<file path="config.mk">
export PLATFORM = ihp-sg13g2
export DESIGN_NAME = core_clk_ctrl
export DESIGN_NICKNAME = d
export VERILOG_FILES = /design/src/rtl/core_ctrl_pkg.sv /design/src/rtl/btn_debounce.sv /design/src/rtl/core_clk_ctrl.sv
export SDC_FILE = /design/constraint.sdc
export NUM_CORES = 1
export LEC_CHECK = 0
export ABC_AREA = 1
export BUFFER_PORTS_ARGS = -buffer_cell sg13g2_buf_2
export CELL_PAD_IN_SITES_DETAIL_PLACEMENT = 1
export CELL_PAD_IN_SITES_GLOBAL_PLACEMENT = 1
export CORE_ASPECT_RATIO = 1.25
export CORE_MARGIN = 20
export CORE_UTILIZATION = 30
export CTS_BUF_LIST = sg13g2_buf_2 sg13g2_buf_4 sg13g2_buf_8
export DETAILED_ROUTE_END_ITERATION = 12
export PLACE_DENSITY = 0.57
export SKIP_CTS_REPAIR_TIMING = 1
export SLEW_MARGIN = 5
export SYNTH_ARGS = -nofsm -noshare
export SYNTH_HDL_FRONTEND = slang
export SYNTH_HIERARCHICAL = 1
export SYNTH_SLANG_ARGS = --single-unit
</file>
<file path="constraint.sdc">
create_clock -name clk -period 2.2 [get_ports clk]
set_input_delay 0.11 -clock clk [delete_from_list [all_inputs] [get_ports clk]]
set_output_delay 0.11 -clock clk [all_outputs]
set_load 0.02 [all_outputs]
</file>
<file path="src/rtl/core_ctrl_pkg.sv">
// ----------------------------------------------------------------------------
// core_ctrl_pkg
// Shared definitions for the core run/halt/single-step clock controller.
//   core_state_e : controller state encoding, also exported on the `state` port
//                  (2'd3 is unused and recovers to HALT).
//   EN_COUNT_W   : width of the retired-enable counter.
// ----------------------------------------------------------------------------
package core_ctrl_pkg;

    typedef enum logic [1:0] {
        ST_HALT = 2'd0,
        ST_RUN  = 2'd1,
        ST_STEP = 2'd2
    } core_state_e;

    localparam int EN_COUNT_W = 16;

endpackage : core_ctrl_pkg

</file>
<file path="src/rtl/btn_debounce.sv">
// ----------------------------------------------------------------------------
// btn_debounce
// Conditions one raw asynchronous push-button: 2-flop synchronizer, a
// stability counter, and a one-cycle pulse on each accepted press.
//   clk       : system clock
//   reset     : synchronous, active-high
//   btn_raw   : raw button level, asynchronous to clk
//   btn_level : debounced level
//   btn_rise  : one-cycle pulse when btn_level goes 0 -> 1
// A clean raw edge produces btn_rise 2 + DEBOUNCE_CYCLES cycles later.
// ----------------------------------------------------------------------------
module btn_debounce #(
    parameter int DEBOUNCE_CYCLES = 500000
) (
    input  logic clk,
    input  logic reset,
    input  logic btn_raw,
    output logic btn_level,
    output logic btn_rise
);

    localparam int CW = (DEBOUNCE_CYCLES > 1) ? $clog2(DEBOUNCE_CYCLES) : 1;
    localparam logic [CW-1:0] CNT_LAST = CW'(DEBOUNCE_CYCLES - 1);

    logic          sync1_q, sync1_d;
    logic          sync2_q, sync2_d;
    logic [CW-1:0] cnt_q,   cnt_d;
    logic          level_q, level_d;
    logic          rise_q,  rise_d;

    always_comb begin
        // NOTE: every always_comb output gets a default first so no path
        // leaves it unassigned and a latch is never inferred.
        sync1_d = btn_raw;
        sync2_d = sync1_q;
        cnt_d   = '0;
        level_d = level_q;
        rise_d  = 1'b0;
        if (sync2_q != level_q) begin
            // The sample that completes the run flips the level directly,
            // so the counter only needs to reach DEBOUNCE_CYCLES-1.
            if (cnt_q == CNT_LAST) begin
                level_d = sync2_q;
                rise_d  = sync2_q;
            end else begin
                cnt_d = cnt_q + CW'(1);
            end
        end
    end

    always_ff @(posedge clk) begin
        // NOTE: state is updated with non-blocking assignments so every flop
        // samples the pre-edge values regardless of statement order.
        if (reset) begin
            sync1_q <= 1'b0;
            sync2_q <= 1'b0;
            cnt_q   <= '0;
            level_q <= 1'b0;
            rise_q  <= 1'b0;
        end else begin
            sync1_q <= sync1_d;
            sync2_q <= sync2_d;
            cnt_q   <= cnt_d;
            level_q <= level_d;
            rise_q  <= rise_d;
        end
    end

    assign btn_level = level_q;
    assign btn_rise  = rise_q;

endmodule : btn_debounce

</file>
<file path="src/rtl/core_clk_ctrl.sv">
// ----------------------------------------------------------------------------
// core_clk_ctrl
// Run/halt/single-step controller producing a one-cycle clock-enable pulse
// for the RISC-V core.
//   clk      : 50 MHz system clock
//   reset    : synchronous, active-high
//   run_btn  : raw button, selects RUN (periodic enable)
//   step_btn : raw button, one enable pulse per press from HALT
//   halt_btn : raw button, selects HALT (no enable)
//   core_en  : registered one-cycle enable to the core
//   state    : current state (0 = HALT, 1 = RUN, 2 = STEP)
//   running  : high while in RUN
//   en_count : core_en pulses since reset, wrapping
// Simultaneous button events resolve halt > step > run.
// ----------------------------------------------------------------------------
module core_clk_ctrl
    import core_ctrl_pkg::*;
#(
    parameter int DIV_VALUE       = 10000000,
    parameter int DEBOUNCE_CYCLES = 500000,
    parameter int RESET_RUN       = 1,
    parameter int CNT_W           = 32
) (
    input  logic                  clk,
    input  logic                  reset,
    input  logic                  run_btn,
    input  logic                  step_btn,
    input  logic                  halt_btn,
    output logic                  core_en,
    output logic [1:0]            state,
    output logic                  running,
    output logic [EN_COUNT_W-1:0] en_count
);

    localparam core_state_e      RESET_STATE = (RESET_RUN != 0) ? ST_RUN : ST_HALT;
    localparam logic [CNT_W-1:0] DIV_LAST    = CNT_W'(DIV_VALUE - 1);

    logic       run_evt, step_evt, halt_evt;
    logic [2:0] unused_levels;

    btn_debounce #(.DEBOUNCE_CYCLES(DEBOUNCE_CYCLES)) u_run_db (
        .clk(clk), .reset(reset), .btn_raw(run_btn),
        .btn_level(unused_levels[0]), .btn_rise(run_evt)
    );

    btn_debounce #(.DEBOUNCE_CYCLES(DEBOUNCE_CYCLES)) u_step_db (
        .clk(clk), .reset(reset), .btn_raw(step_btn),
        .btn_level(unused_levels[1]), .btn_rise(step_evt)
    );

    btn_debounce #(.DEBOUNCE_CYCLES(DEBOUNCE_CYCLES)) u_halt_db (
        .clk(clk), .reset(reset), .btn_raw(halt_btn),
        .btn_level(unused_levels[2]), .btn_rise(halt_evt)
    );

    core_state_e           state_q,    state_d;
    logic [CNT_W-1:0]      div_q,      div_d;
    logic                  core_en_q,  core_en_d;
    logic                  running_q,  running_d;
    logic [EN_COUNT_W-1:0] en_count_q, en_count_d;

    always_comb begin
        state_d    = state_q;
        div_d      = '0;
        core_en_d  = 1'b0;
        en_count_d = en_count_q + {{(EN_COUNT_W-1){1'b0}}, core_en_q};
        case (state_q)
            ST_HALT: begin
                if (halt_evt) begin
                    state_d = ST_HALT;
                end else if (step_evt) begin
                    // The single enable is issued in the STEP cycle itself.
                    state_d   = ST_STEP;
                    core_en_d = 1'b1;
                end else if (run_evt) begin
                    state_d = ST_RUN;
                end
            end
            ST_STEP: begin
                state_d = ST_HALT;
            end
            ST_RUN: begin
                // Halt is checked first so a halt on the terminal count
                // suppresses that cycle's pulse.
                if (halt_evt) begin
                    state_d = ST_HALT;
                end else if (div_q == DIV_LAST) begin
                    core_en_d = 1'b1;
                end else begin
                    div_d = div_q + CNT_W'(1);
                end
            end
            default: begin
                state_d = ST_HALT;
            end
        endcase
        running_d = (state_d == ST_RUN);
    end

    always_ff @(posedge clk) begin
        if (reset) begin
            state_q    <= RESET_STATE;
            div_q      <= '0;
            core_en_q  <= 1'b0;
            running_q  <= (RESET_STATE == ST_RUN);
            en_count_q <= '0;
        end else begin
            state_q    <= state_d;
            div_q      <= div_d;
            core_en_q  <= core_en_d;
            running_q  <= running_d;
            en_count_q <= en_count_d;
        end
    end

    assign core_en  = core_en_q;
    assign state    = state_q;
    assign running  = running_q;
    assign en_count = en_count_q;

endmodule : core_clk_ctrl

</file>
==> results of run 1 <==
-- worst reg2reg max path, stage by stage (launching register included) --
cell and delay, ns:
dfrbpq_1 0.20, nand2_2 0.08, nor3_2 0.12, nand4_1 0.22
nor3_2 0.11, nand4_1 0.17, nor3_2 0.12, nand4_1 0.18
nor3_2 0.11, nand3_1 0.10, buf_4 0.10, nor3_2 0.13
nand2_2 0.08, nand2b_2 0.04, nor2b_2 0.09
-- synthesized netlist by cell type --
library cell	count
a21oi_1	4
nand2_2	5
and2_1	2
and4_1	3
xnor2_1	3
nor4_1	9
nand2_1	55
buf_1	9
nand2b_1	3
nand3b_1	1
nor3_1	100
nand4_1	16
nor2b_2	7
nor3_2	14
dfrbpq_1	120
inv_1	92
tiehi	4
o21ai_1	4
nor2_1	122
nor2b_1	19
nand3_1	11
nand2b_2	4
nor2_2	7
-- cells by family after synthesis --
logic type | count (synthesis) | share of synthesized area
compound gates | 8 | 0.00731
xor+xnor | 3 | 0.00438
buf+inv | 101 | 0.0570
flops | 120 | 0.592
other cells | 4 | 0.00292
simple gates | 378 | 0.337
-- state kept, by name, indices dropped and copies added (netlist names), 2 cells and up --
signal and flops:
div_q 32, u_halt_db/cnt_q 19, u_run_db/cnt_q 19, u_step_db/cnt_q 19, en_count 16, state 2
-- worst paths after layout --
kind	startpoint	end	slack, ns	cells past startpoint
max	div_q[0]$_SDFF_PP0_	div_q[31]$_SDFF_PP0_	0.22	14
max reg2reg	div_q[0]$_SDFF_PP0_	div_q[31]$_SDFF_PP0_	0.22	14
min	reset	u_step_db/sync2_q$_SDFF_PP0_	-0.004	2
min reg2reg	u_halt_db/sync1_q$_SDFF_PP0_	u_halt_db/sync2_q$_SDFF_PP0_	0.26	1
-- per-layer routing --
metal	vias up	global-route usage	share of wire
Metal3	14	0.0653	0.39
Metal2	1721	0.123	0.61
Metal5	-	0	0
Metal1	2380	-	-
Metal4	0	0	0.0048
-- metrics by stage --
stage,cells,util
4_1_cts,821,0.377
3_5_place_dp,764,0.341
3_3_place_gp,764,0.341
6_report,829,0.381
5_1_grt,829,0.381
2_1_floorplan,730,-
-- area by class of cell --
| class | count | area, um2 | share of cell area |
|---|---|---|---|
| flip-flops and latches | 120 | 5880 | 0.474 |
| tie cells | 120 | 871 | 0.0703 |
| inverters | 92 | 515 | 0.0416 |
| repair buffers | 51 | 450 | 0.0363 |
| clock buffers | 49 | 1160 | 0.0932 |
| multi-input cells | 389 | 3480 | 0.281 |
| clock inverters | 8 | 43.5 | 0.00351 |
-- power by group through the flow --
stage          logic [mW]  clock network [mW]  registers (mW)
2_1_floorplan      0.0402                   0            2.99
3_5_place_dp       0.0545                   0            2.99
4_1_cts            0.0547                2.44            2.97
3_3_place_gp       0.0536                   0            2.99
5_1_grt            0.0712                2.55            2.97
6_report           0.0595                2.38            2.97
==> summary.txt, run 1 <==
Synthesis
  – Yosys reg bits: 120
  – Post-synth top area share: 0.592
  – Synth area leaders: dfrbpq_1 (59%), nor3_1 (9.1%), nor2_1 (8.9%)
  – Synth cell types: 23
  – Synth Instances: between 600 and 700
  – Part of the Yosys area used for sequential elements: 0.592
  – Area of the mapped netlist: just under 10000 um2
  – Mean post-synth cell area: between 15 and 20 um2
  – Ys Warns: 6
  – Area leader, netlist: dfrbpq_1

Power and ir drop
  – Seq pwr share: 0.549
  – Comb pwr share: 0.011
  – NetSw: 0.792 mW
  – Clock power frac: 0.440
  – Final Power: ~5.4 mW
  – VDD IR max: between 4000 and 5000 uV
  – P per Cell Area: about 440 nW/um2
  – P_int: between 4 and 5 mW
  – Lkg Pwr: roughly 1200 nW
  – Sw Share: 0.146

Worst setup path
  – Startpoint types: register
  – Crit end category: register
  – CP max FO: 4
  – Worst Path Required: roughly 2.4 ns
  – Critical path's most frequent cell: nor3_2
  – Family with the most delay on the worst path: simple AND/OR/NAND/NOR gates
  – Worst Path Arrival: between 2 and 2.5 ns
  – Worst stage delay on the critical path: roughly 0.22 ns
  – Critical path start-end classification: reg2reg
  – CP bufs+invs: 1
  – Crit-path slowest cell: nand4_1
  – Worst path cell trace: nand2_2 -> nor3_2 -> nand4_1 -> nor3_2 -> nand4_1 -> nor3_2 -> nand4_1 -> nor3_2 -> nand3_1 -> buf_4 -> nor3_2 -> nand2_2 -> nand2b_2 -> nor2b_2

STA
  – Fin Hold WS: -0.00371 ns
  – Setup TNS: 0 ns
  – Max_slew headroom: 0.908
  – F_max: ~0.51 GHz
  – Final setup viols: 0
  – Max-fanout violation count: 1
  – Final Hold Viols: 1
  – Worst Tran Pin Value: between 0.2 and 0.25 ns
  – Slew Limit Fails: 0
  – Post-route setup slack: about 0.22 ns
  – Clock Skew: approximately 0.0057 ns
  – Post-layout min period: 1.98 ns
  – Period utilization: 0.898

Global route
  – Initial antenna violation count: 0
  – Tot GR Track Use: 0.0454
  – Largest net degree at the start of global routing: 17
  – First-pass GRT wire length: 26.6 mm
  – GR Overflow Total: 0
  – Vias in the first global route: between 4000 and 5000

Place
  – RD Place Congestion: around 0.53
  – Pre-CTS setup slack: 0.0633 ns
  – Dpl hpwl: 11.8 mm
  – DP Area: ~11000 um2
  – IO Port Bufs: 24

Run status
  – Violated checks: hold timing, fanout limit
  – Status: finished, violations left

Route
  – Routed len/inst: about 19 um
  – Metal4 Wirelength: between 70 and 80 um
  – Wl on Metal2: ~9.5 mm
  – Total wire length: 15.6 mm
  – Metal3 WL: 6.09 mm
  – ANT nets after route: 0
  – Via count: 4115
  – DRC viols: 0
  – Detailed Routing Iterations Pass 1: 4
  – Number of vias per cell: ~5
  – DRT iter0 DRCs: about 110

Clocking
  – Clock-pin slew on the worst setup and hold paths: about 0.020 ns
  – Worst-Skew Late Latency: 0.30 ns
  – CTS tree: built
  – Total CTS buffers: 49
  – H-tree depth: 5
  – Bufs on Longest Clock Path: 3
  – Clock tree root driver cell: buf_8
  – Clock net sink count: 120

Layout
  – Layout Area Growth over Synthesis: 24.8%
  – Commonest non-fill, non-tap cell in the layout: nor2_1
  – Ratio of cells with drive above 1 in the final layout: 0.151
  – Fill cell instance count of the final layout: 2329
  – Diode count: 0
  – Final Cell Area: 12400 um2
  – Commonest non-fill, non-tap cells in the layout: nor2_1 (122), dfrbpq_1 (120), tiehi (120)
  – # nets final: 828

Floorplan
  – Die Wd: a little over 200 um
  – Tapcell count: 0
  – Row Count: between 50 and 60
  – Io pins: 25
  – Chip height: roughly 240 um
  – DIE AREA: 49400 um2
  – Starting Density: 0.306
  – Core ar.: ~33000 um2

Job
  – Max Cap Viol: 0

Hold path
  – Worst Hold Class: in2reg
No activity file was read; power rests on OpenSTA's default activity.
==> run 2, diff against run 1 <==
==> constraint.sdc (replaced) <==
create_clock -name clk -period 1.95 [get_ports clk]
set_input_delay 0.0975 -clock clk [delete_from_list [all_inputs] [get_ports clk]]
set_output_delay 0.0975 -clock clk [all_outputs]
set_load 0.02 [all_outputs]
==> run 2 against run 1 <==
The flow still finishes with violations (hold timing, fanout limit); critical path depth rose by 1; power rose by 13%; routed wire length fell by 1.5%.
==> summary.txt, run 2 (same netlist as run 1, synthesis figures left out) <==
STA
  – F_max: 0.540 GHz (+6.6%)
  – Unrepaired setup endpoints after global routing: yes
  – Post-layout min period: 1.85 ns (-0.122 ns)
  – Final setup viols: 0 (unchanged)
  – Max_slew headroom: 0.914 (+0.00610)
  – Clock Skew: 0.00341 ns (-0.00224 ns)
  – Worst Tran Pin Value: 0.216 ns (-0.0153 ns)
  – Max-fanout violation count: 1 (unchanged)
  – Period utilization: 0.950 (+0.0523)
  – Fin Hold WS: -0.00343 ns (+0.000279 ns)
  – Slew Limit Fails: 0 (unchanged)
  – Final Hold Viols: 2 (+1)

Layout
  – Commonest non-fill, non-tap cells in the layout: nor2_1 (122), tiehi (120), dfrbpq_1 (116)
  – Fill cell instance count of the final layout: 2342 (+0.56%)
  – Storage cell area: 5890 um2 (+0.12%)
  – Final Cell Area: 12500 um2 (+1.0%)
  – Commonest non-fill, non-tap cell in the layout: nor2_1
  – Layout Area Growth over Synthesis: 26.1%
  – Most flop-heavy register: div_q
  – # nets final: 843 (+1.8%)
  – Ratio of cells with drive above 1 in the final layout: 0.162 (+0.0115)
  – Multi-input logic area: 3490 um2 (+0.31%)
  – Max reg flops: 32 (unchanged)
  – Diode count: 0 (unchanged)

Floorplan
  – Chip height: 243 um (unchanged)
  – Die Wd: 203 um (unchanged)
  – Row Count: 53 (unchanged)
  – DIE AREA: 49400 um2 (unchanged)
  – Tapcell count: 0 (unchanged)
  – Core ar.: 32500 um2 (unchanged)
  – Io pins: 25 (unchanged)
  – Starting Density: 0.306 (unchanged)

Clocking
  – CTS tree: built
  – Clock-pin slew on the worst setup and hold paths: 0.02 ns (about the same)
  – Total CTS buffers: 49 (unchanged)
  – Bufs on Longest Clock Path: 3 (unchanged)
  – Clock tree root driver cell: buf_8
  – H-tree depth: 5 (unchanged)
  – Worst-Skew Late Latency: 0.30 ns (about the same)
  – Clock net sink count: 120 (unchanged)

Worst setup path
  – Worst R2R Start: div_q[1]$_SDFF_PP0_
  – Startpoint types: register
  – Worst Path Arrival: 2.02 ns (-0.14 ns)
  – R2R depth: 15 (+1)
  – Critical path start-end classification: reg2reg
  – CP max FO: 3 (-1)
  – Crit end category: register
  – Register-to-register path setup slack: 0.1 ns (-0.13 ns)
  – Reg-to-reg critical path endpoint: div_q[29]$_SDFF_PP0_
  – CP startpoint: div_q[1]$_SDFF_PP0_
  – Worst Path Required: 2.11 ns (-0.27 ns)

Route
  – Routed len/inst: 18.2 um (-3.3%)
  – DRT iter0 DRCs: 103 (-7.2%)
  – Detailed Routing Iterations Pass 1: 4 (unchanged)
  – ANT nets after route: 0 (unchanged)
  – Number of vias per cell: 5.00 (+0.73%)
  – Total wire length: 15.4 mm (-1.5%)
  – Via count: 4220 (+2.6%)
  – DRC viols: 0 (unchanged)

Hold path
  – HP Start: reset
  – Hold Crit Endpoint: u_halt_db/btn_level$_SDFFE_PP0P_
  – Worst Hold Class: in2reg
  – Hold Crit Depth: 2 (unchanged)

Global route
  – GR Overflow Total: 0 (unchanged)
  – Initial antenna violation count: 0 (unchanged)
  – Largest net degree at the start of global routing: 17 (unchanged)
  – Tot GR Track Use: 0.0448 (-0.000572)
  – First-pass GRT wire length: 26.5 mm (-0.19%)
  – Vias in the first global route: 4594 (+2.0%)

Job
  – Max Cap Viol: 0 (unchanged)

Power and ir drop
  – P per Cell Area: 487 nW/um2 (+12%)
  – VDD IR max: 4330 uV (-6.8%)
  – Lkg Pwr: 1220 nW (-0.97%)

Place
  – IO Port Bufs: 24 (unchanged)
  – RD Place Congestion: 0.531 (+1.1%)
  – DP Area: 11100 um2 (+0.59%)
  – Dpl hpwl: 11.6 mm (-1.7%)

Run status
  – Status: finished, violations left
  – Violated checks: hold timing, fanout limit
-- run 2: worst max path at each step --
stage	endpoint	slack, ns
after global placement	en_count[15]$_SDFF_PP0_	0.07
after CTS	en_count[15]$_SDFF_PP0_	-0.07
after global routing	div_q[29]$_SDFF_PP0_	-0.10
after detailed placement	en_count[15]$_SDFF_PP0_	-0.06
after floorplan	div_q[31]$_SDFF_PP0_	-0.03
final	div_q[29]$_SDFF_PP0_	0.1
-- run 2: metrics by stage --
| stage | instances | utilization | setup TNS (ns) | setup slack, ns | power [mW] |
|---|---|---|---|---|---|
| 6_report | 844 | 0.385 | 0 | 0.0969 | 6.10 |
| 4_1_cts | 830 | 0.379 | -0.104 | -0.0726 | 6.15 |
| 3_5_place_dp | 773 | 0.343 | -0.0706 | -0.0566 | 3.44 |
| 3_3_place_gp | 773 | 0.343 | 0 | 0.0707 | 3.44 |
| 2_1_floorplan | 730 | - | -0.0329 | -0.0329 | 3.42 |
| 5_1_grt | 844 | 0.385 | -0.431 | -0.100 | 6.30 |
-- run 2: power by group --
part           internal (mW)  switching, mW  total (mW)
Sequential              3.35        0.00412        3.35
Combinational         0.0165         0.0514      0.0680
Clock                   1.84          0.830        2.68
Total                   5.21          0.885        6.10
-- run 2: metal layers --
layer   vias up  GRT usage  wire [um]
Metal2     1803      0.115       8930
Metal1     2409          -          -
Metal4        0          0         39
Metal5        -          0          0
Metal3        8     0.0693       6420
-- run 2: cell type report --
class                           count  area share
Tie cell                          120      0.0695
Clock buffer                       49      0.0923
Timing Repair Buffer               66      0.0442
Clock inverter                      8     0.00348
Multi-Input combinational cell    389       0.279
Sequential cell                   120       0.470
Inverter                           92      0.0417
-- run 2: critical path, cell delays in order (launching register included) --
cell and delay [ns]:
dfrbpq_2 0.19, nand2_2 0.06, nor3_2 0.09, nand4_1 0.16, nor3_2 0.11, nand4_1 0.16, nor3_2 0.12, nand4_1 0.15
nor3_2 0.11, nand3_1 0.17, buf_1 0.11, nor2_2 0.07, nand2_1 0.07, inv_2 0.04, nor2_1 0.03, nor3_1 0.07
==> run 3, diff against run 2 <==
--- a/config.mk
+++ b/config.mk
@@ -15,6 +15,7 @@
 export CTS_BUF_LIST = sg13g2_buf_2 sg13g2_buf_4 sg13g2_buf_8
 export DETAILED_ROUTE_END_ITERATION = 12
 export PLACE_DENSITY = 0.57
+export SETUP_SLACK_MARGIN = 0.2
 export SKIP_CTS_REPAIR_TIMING = 1
 export SLEW_MARGIN = 5
 export SYNTH_ARGS = -nofsm -noshare
==> run 3 against run 2 <==
The flow finishes with violations (fanout limit); first-iteration DRC count rose by 19%; combinational power is 5.1% higher; non-clock buffer count up 50; via count up 4.4%; clock skew is 0.0019 ns higher; register-to-register slack about the same; routed wire length is 8.1% higher; final cell count rose by 6.0%; cell area increased by 4.3%; maximum frequency about the same; highest routed layer unchanged.
==> summary.txt, run 3 (same netlist as run 1, synthesis figures left out) <==
Worst setup path
  – Crit end category: register
  – Worst Path Arrival: 2.03 ns (about the same)
  – Worst Path Required: 2.13 ns (+0.02 ns)
  – Critical path start-end classification: reg2reg
  – Startpoint types: register
  – CP max FO: 3 (unchanged)

Layout
  – Diode count: 0 (unchanged)
  – Commonest non-fill, non-tap cells in the layout: tiehi (120), nor2_1 (116), dfrbpq_1 (110)
  – Most flop-heavy register: div_q
  – Commonest non-fill, non-tap cell in the layout: tiehi
  – Max reg flops: 32 (unchanged)
  – Ratio of cells with drive above 1 in the final layout: 0.199 (+0.0366)
  – # nets final: 893 (+5.9%)
  – Layout Area Growth over Synthesis: 31.5%
  – Non-Filler Instances: 895 (+6.0%)

Route
  – Detailed Routing Iterations Pass 1: 4 (unchanged)
  – Via count: 4407 (+4.4%)
  – DRT iter0 DRCs: 123 (+19%)
  – Total wire length: 16.6 mm (+8.1%)
  – Number of vias per cell: 4.92 (-1.5%)
  – ANT nets after route: 0 (unchanged)
  – Routed len/inst: 18.6 um (+1.9%)
  – DRC viols: 0 (unchanged)

Global route
  – Vias in the first global route: 4492 (-2.2%)
  – GR Overflow Total: 0 (unchanged)
  – Largest net degree at the start of global routing: 17 (unchanged)
  – First-pass GRT wire length: 26.6 mm (+0.32%)
  – Tot GR Track Use: 0.0456 (+0.000789)
  – Initial antenna violation count: 0 (unchanged)

Clocking
  – Clock-pin slew on the worst setup and hold paths: 0.02 ns (about the same)
  – Worst-Skew Late Latency: 0.30 ns (about the same)
  – CTS tree: built
  – Clock tree root driver cell: buf_8
  – Clock net sink count: 120 (unchanged)
  – H-tree depth: 5 (unchanged)
  – Total CTS buffers: 49 (unchanged)
  – Bufs on Longest Clock Path: 3 (unchanged)

Run status
  – Violated checks: fanout limit
  – Status: finished, violations left

Floorplan
  – DIE AREA: 49400 um2 (unchanged)
  – Io pins: 25 (unchanged)
  – Tapcell count: 0 (unchanged)
  – Row Count: 53 (unchanged)
  – Core ar.: 32500 um2 (unchanged)
  – Chip height: 243 um (unchanged)
  – Starting Density: 0.306 (unchanged)
  – Die Wd: 203 um (unchanged)

STA
  – Slew Limit Fails: 0 (unchanged)
  – Max_slew headroom: 0.912 (-0.00158)
  – Clock Skew: 0.00534 ns (+0.00193 ns)
  – Worst Tran Pin Value: 0.220 ns (+0.00397 ns)
  – Final setup viols: 0 (unchanged)
  – Max-fanout violation count: 1 (unchanged)
  – Period utilization: 0.950 (about the same)
  – Post-route setup slack: 0.0972 ns (+0.000322 ns)
  – Final Hold Viols: 0 (-2)
  – F_max: 0.540 GHz (about the same)
  – Post-layout min period: 1.85 ns (-0.000322 ns)
  – Unrepaired setup endpoints after global routing: yes

Power and ir drop
  – VDD IR max: 4640 uV (+7.2%)
  – Lkg Pwr: 1190 nW (-2.9%)
  – Sw Share: 0.148 (+0.00256)
  – Comb pwr share: 0.012 (about the same)
  – P_int: 5.22 mW (+0.23%)
  – P per Cell Area: 469 nW/um2 (-3.6%)
  – Final Power: 6.13 mW (+0.53%)
  – Clock power frac: 0.441 (+0.002)
  – Seq pwr share: 0.547 (-0.003)
  – NetSw: 0.906 mW (+2.3%)

Place
  – Pre-CTS setup slack: 0.0200 ns (+0.0766 ns)
  – Dpl hpwl: 11.7 mm (+0.61%)
  – Cells after DPL: 767 (-0.78%)
  – RD Place Congestion: 0.524 (-1.4%)
  – IO Port Bufs: 24 (unchanged)

Job
  – Max Cap Viol: 0 (unchanged)

Hold path
  – Worst Hold Class: in2reg
## run 3: metal layers
metal,up-vias,routed length [um],track usage
Metal5,-,0,0
Metal4,0,135,0.000273
Metal3,30,6540,0.0681
Metal2,1865,9960,0.120
Metal1,2512,-,-
## run 3: metrics by stage
| step | utilization | instance area (um2) | hold WS (ns) | setup TNS, ns |
|---|---|---|---|---|
| after floorplan | - | 10800 | 0.150 | -0.0263 |
| after global placement | 0.343 | 11100 | 0.249 | 0 |
| after detailed placement | 0.343 | 11100 | 0.251 | 0 |
| after CTS | 0.380 | 12300 | -0.0726 | -0.00618 |
| after global routing | 0.402 | 13100 | 0.00627 | -0.396 |
| final | 0.402 | 13100 | 0.00406 | 0 |
## run 3: area by class of cell
type                            instances  area [um2]
Fill cell                            2329       19400
Sequential cell                       120        5900
Multi-Input combinational cell        389        3610
Clock buffer                           50        1160
Timing Repair Buffer                  116         943
Tie cell                              120         871
Inverter                               92         533
Clock inverter                          8        43.5
## run 3: worst paths after layout
kind	startpoint	endpoint	slack (ns)	cells after the start
worst max-delay path	div_q[1]$_SDFF_PP0_	div_q[29]$_SDFF_PP0_	0.1	15
worst min-delay path	reset	u_run_db/sync2_q$_SDFF_PP0_	0.004	2
worst max register to register	div_q[1]$_SDFF_PP0_	div_q[29]$_SDFF_PP0_	0.1	15
worst min register to register	u_halt_db/cnt_q[0]$_SDFF_PP0_	u_halt_db/cnt_q[0]$_SDFF_PP0_	0.26	1
## run 3: power by group through the flow
stage	combinational (mW)	sequential, mW	clock, mW
after floorplan	0.0454	3.38	0
after global placement	0.0610	3.38	0
after detailed placement	0.0618	3.38	0
after CTS	0.0620	3.35	2.76
after global routing	0.0849	3.35	2.90
final	0.0715	3.35	2.70
## run 3: critical path: stages (launching register included)
cell and delay (ns):
dfrbpq_2 0.18, nand2_2 0.07, nor3_2 0.08, nand4_1 0.17, nor3_2 0.11, nand4_1 0.16
nor3_2 0.12, nand4_1 0.15, nor3_2 0.11, nand3_1 0.17, buf_1 0.11, nor2_2 0.09
nand2_2 0.07, inv_2 0.04, nor2_2 0.03, nor3_2 0.07
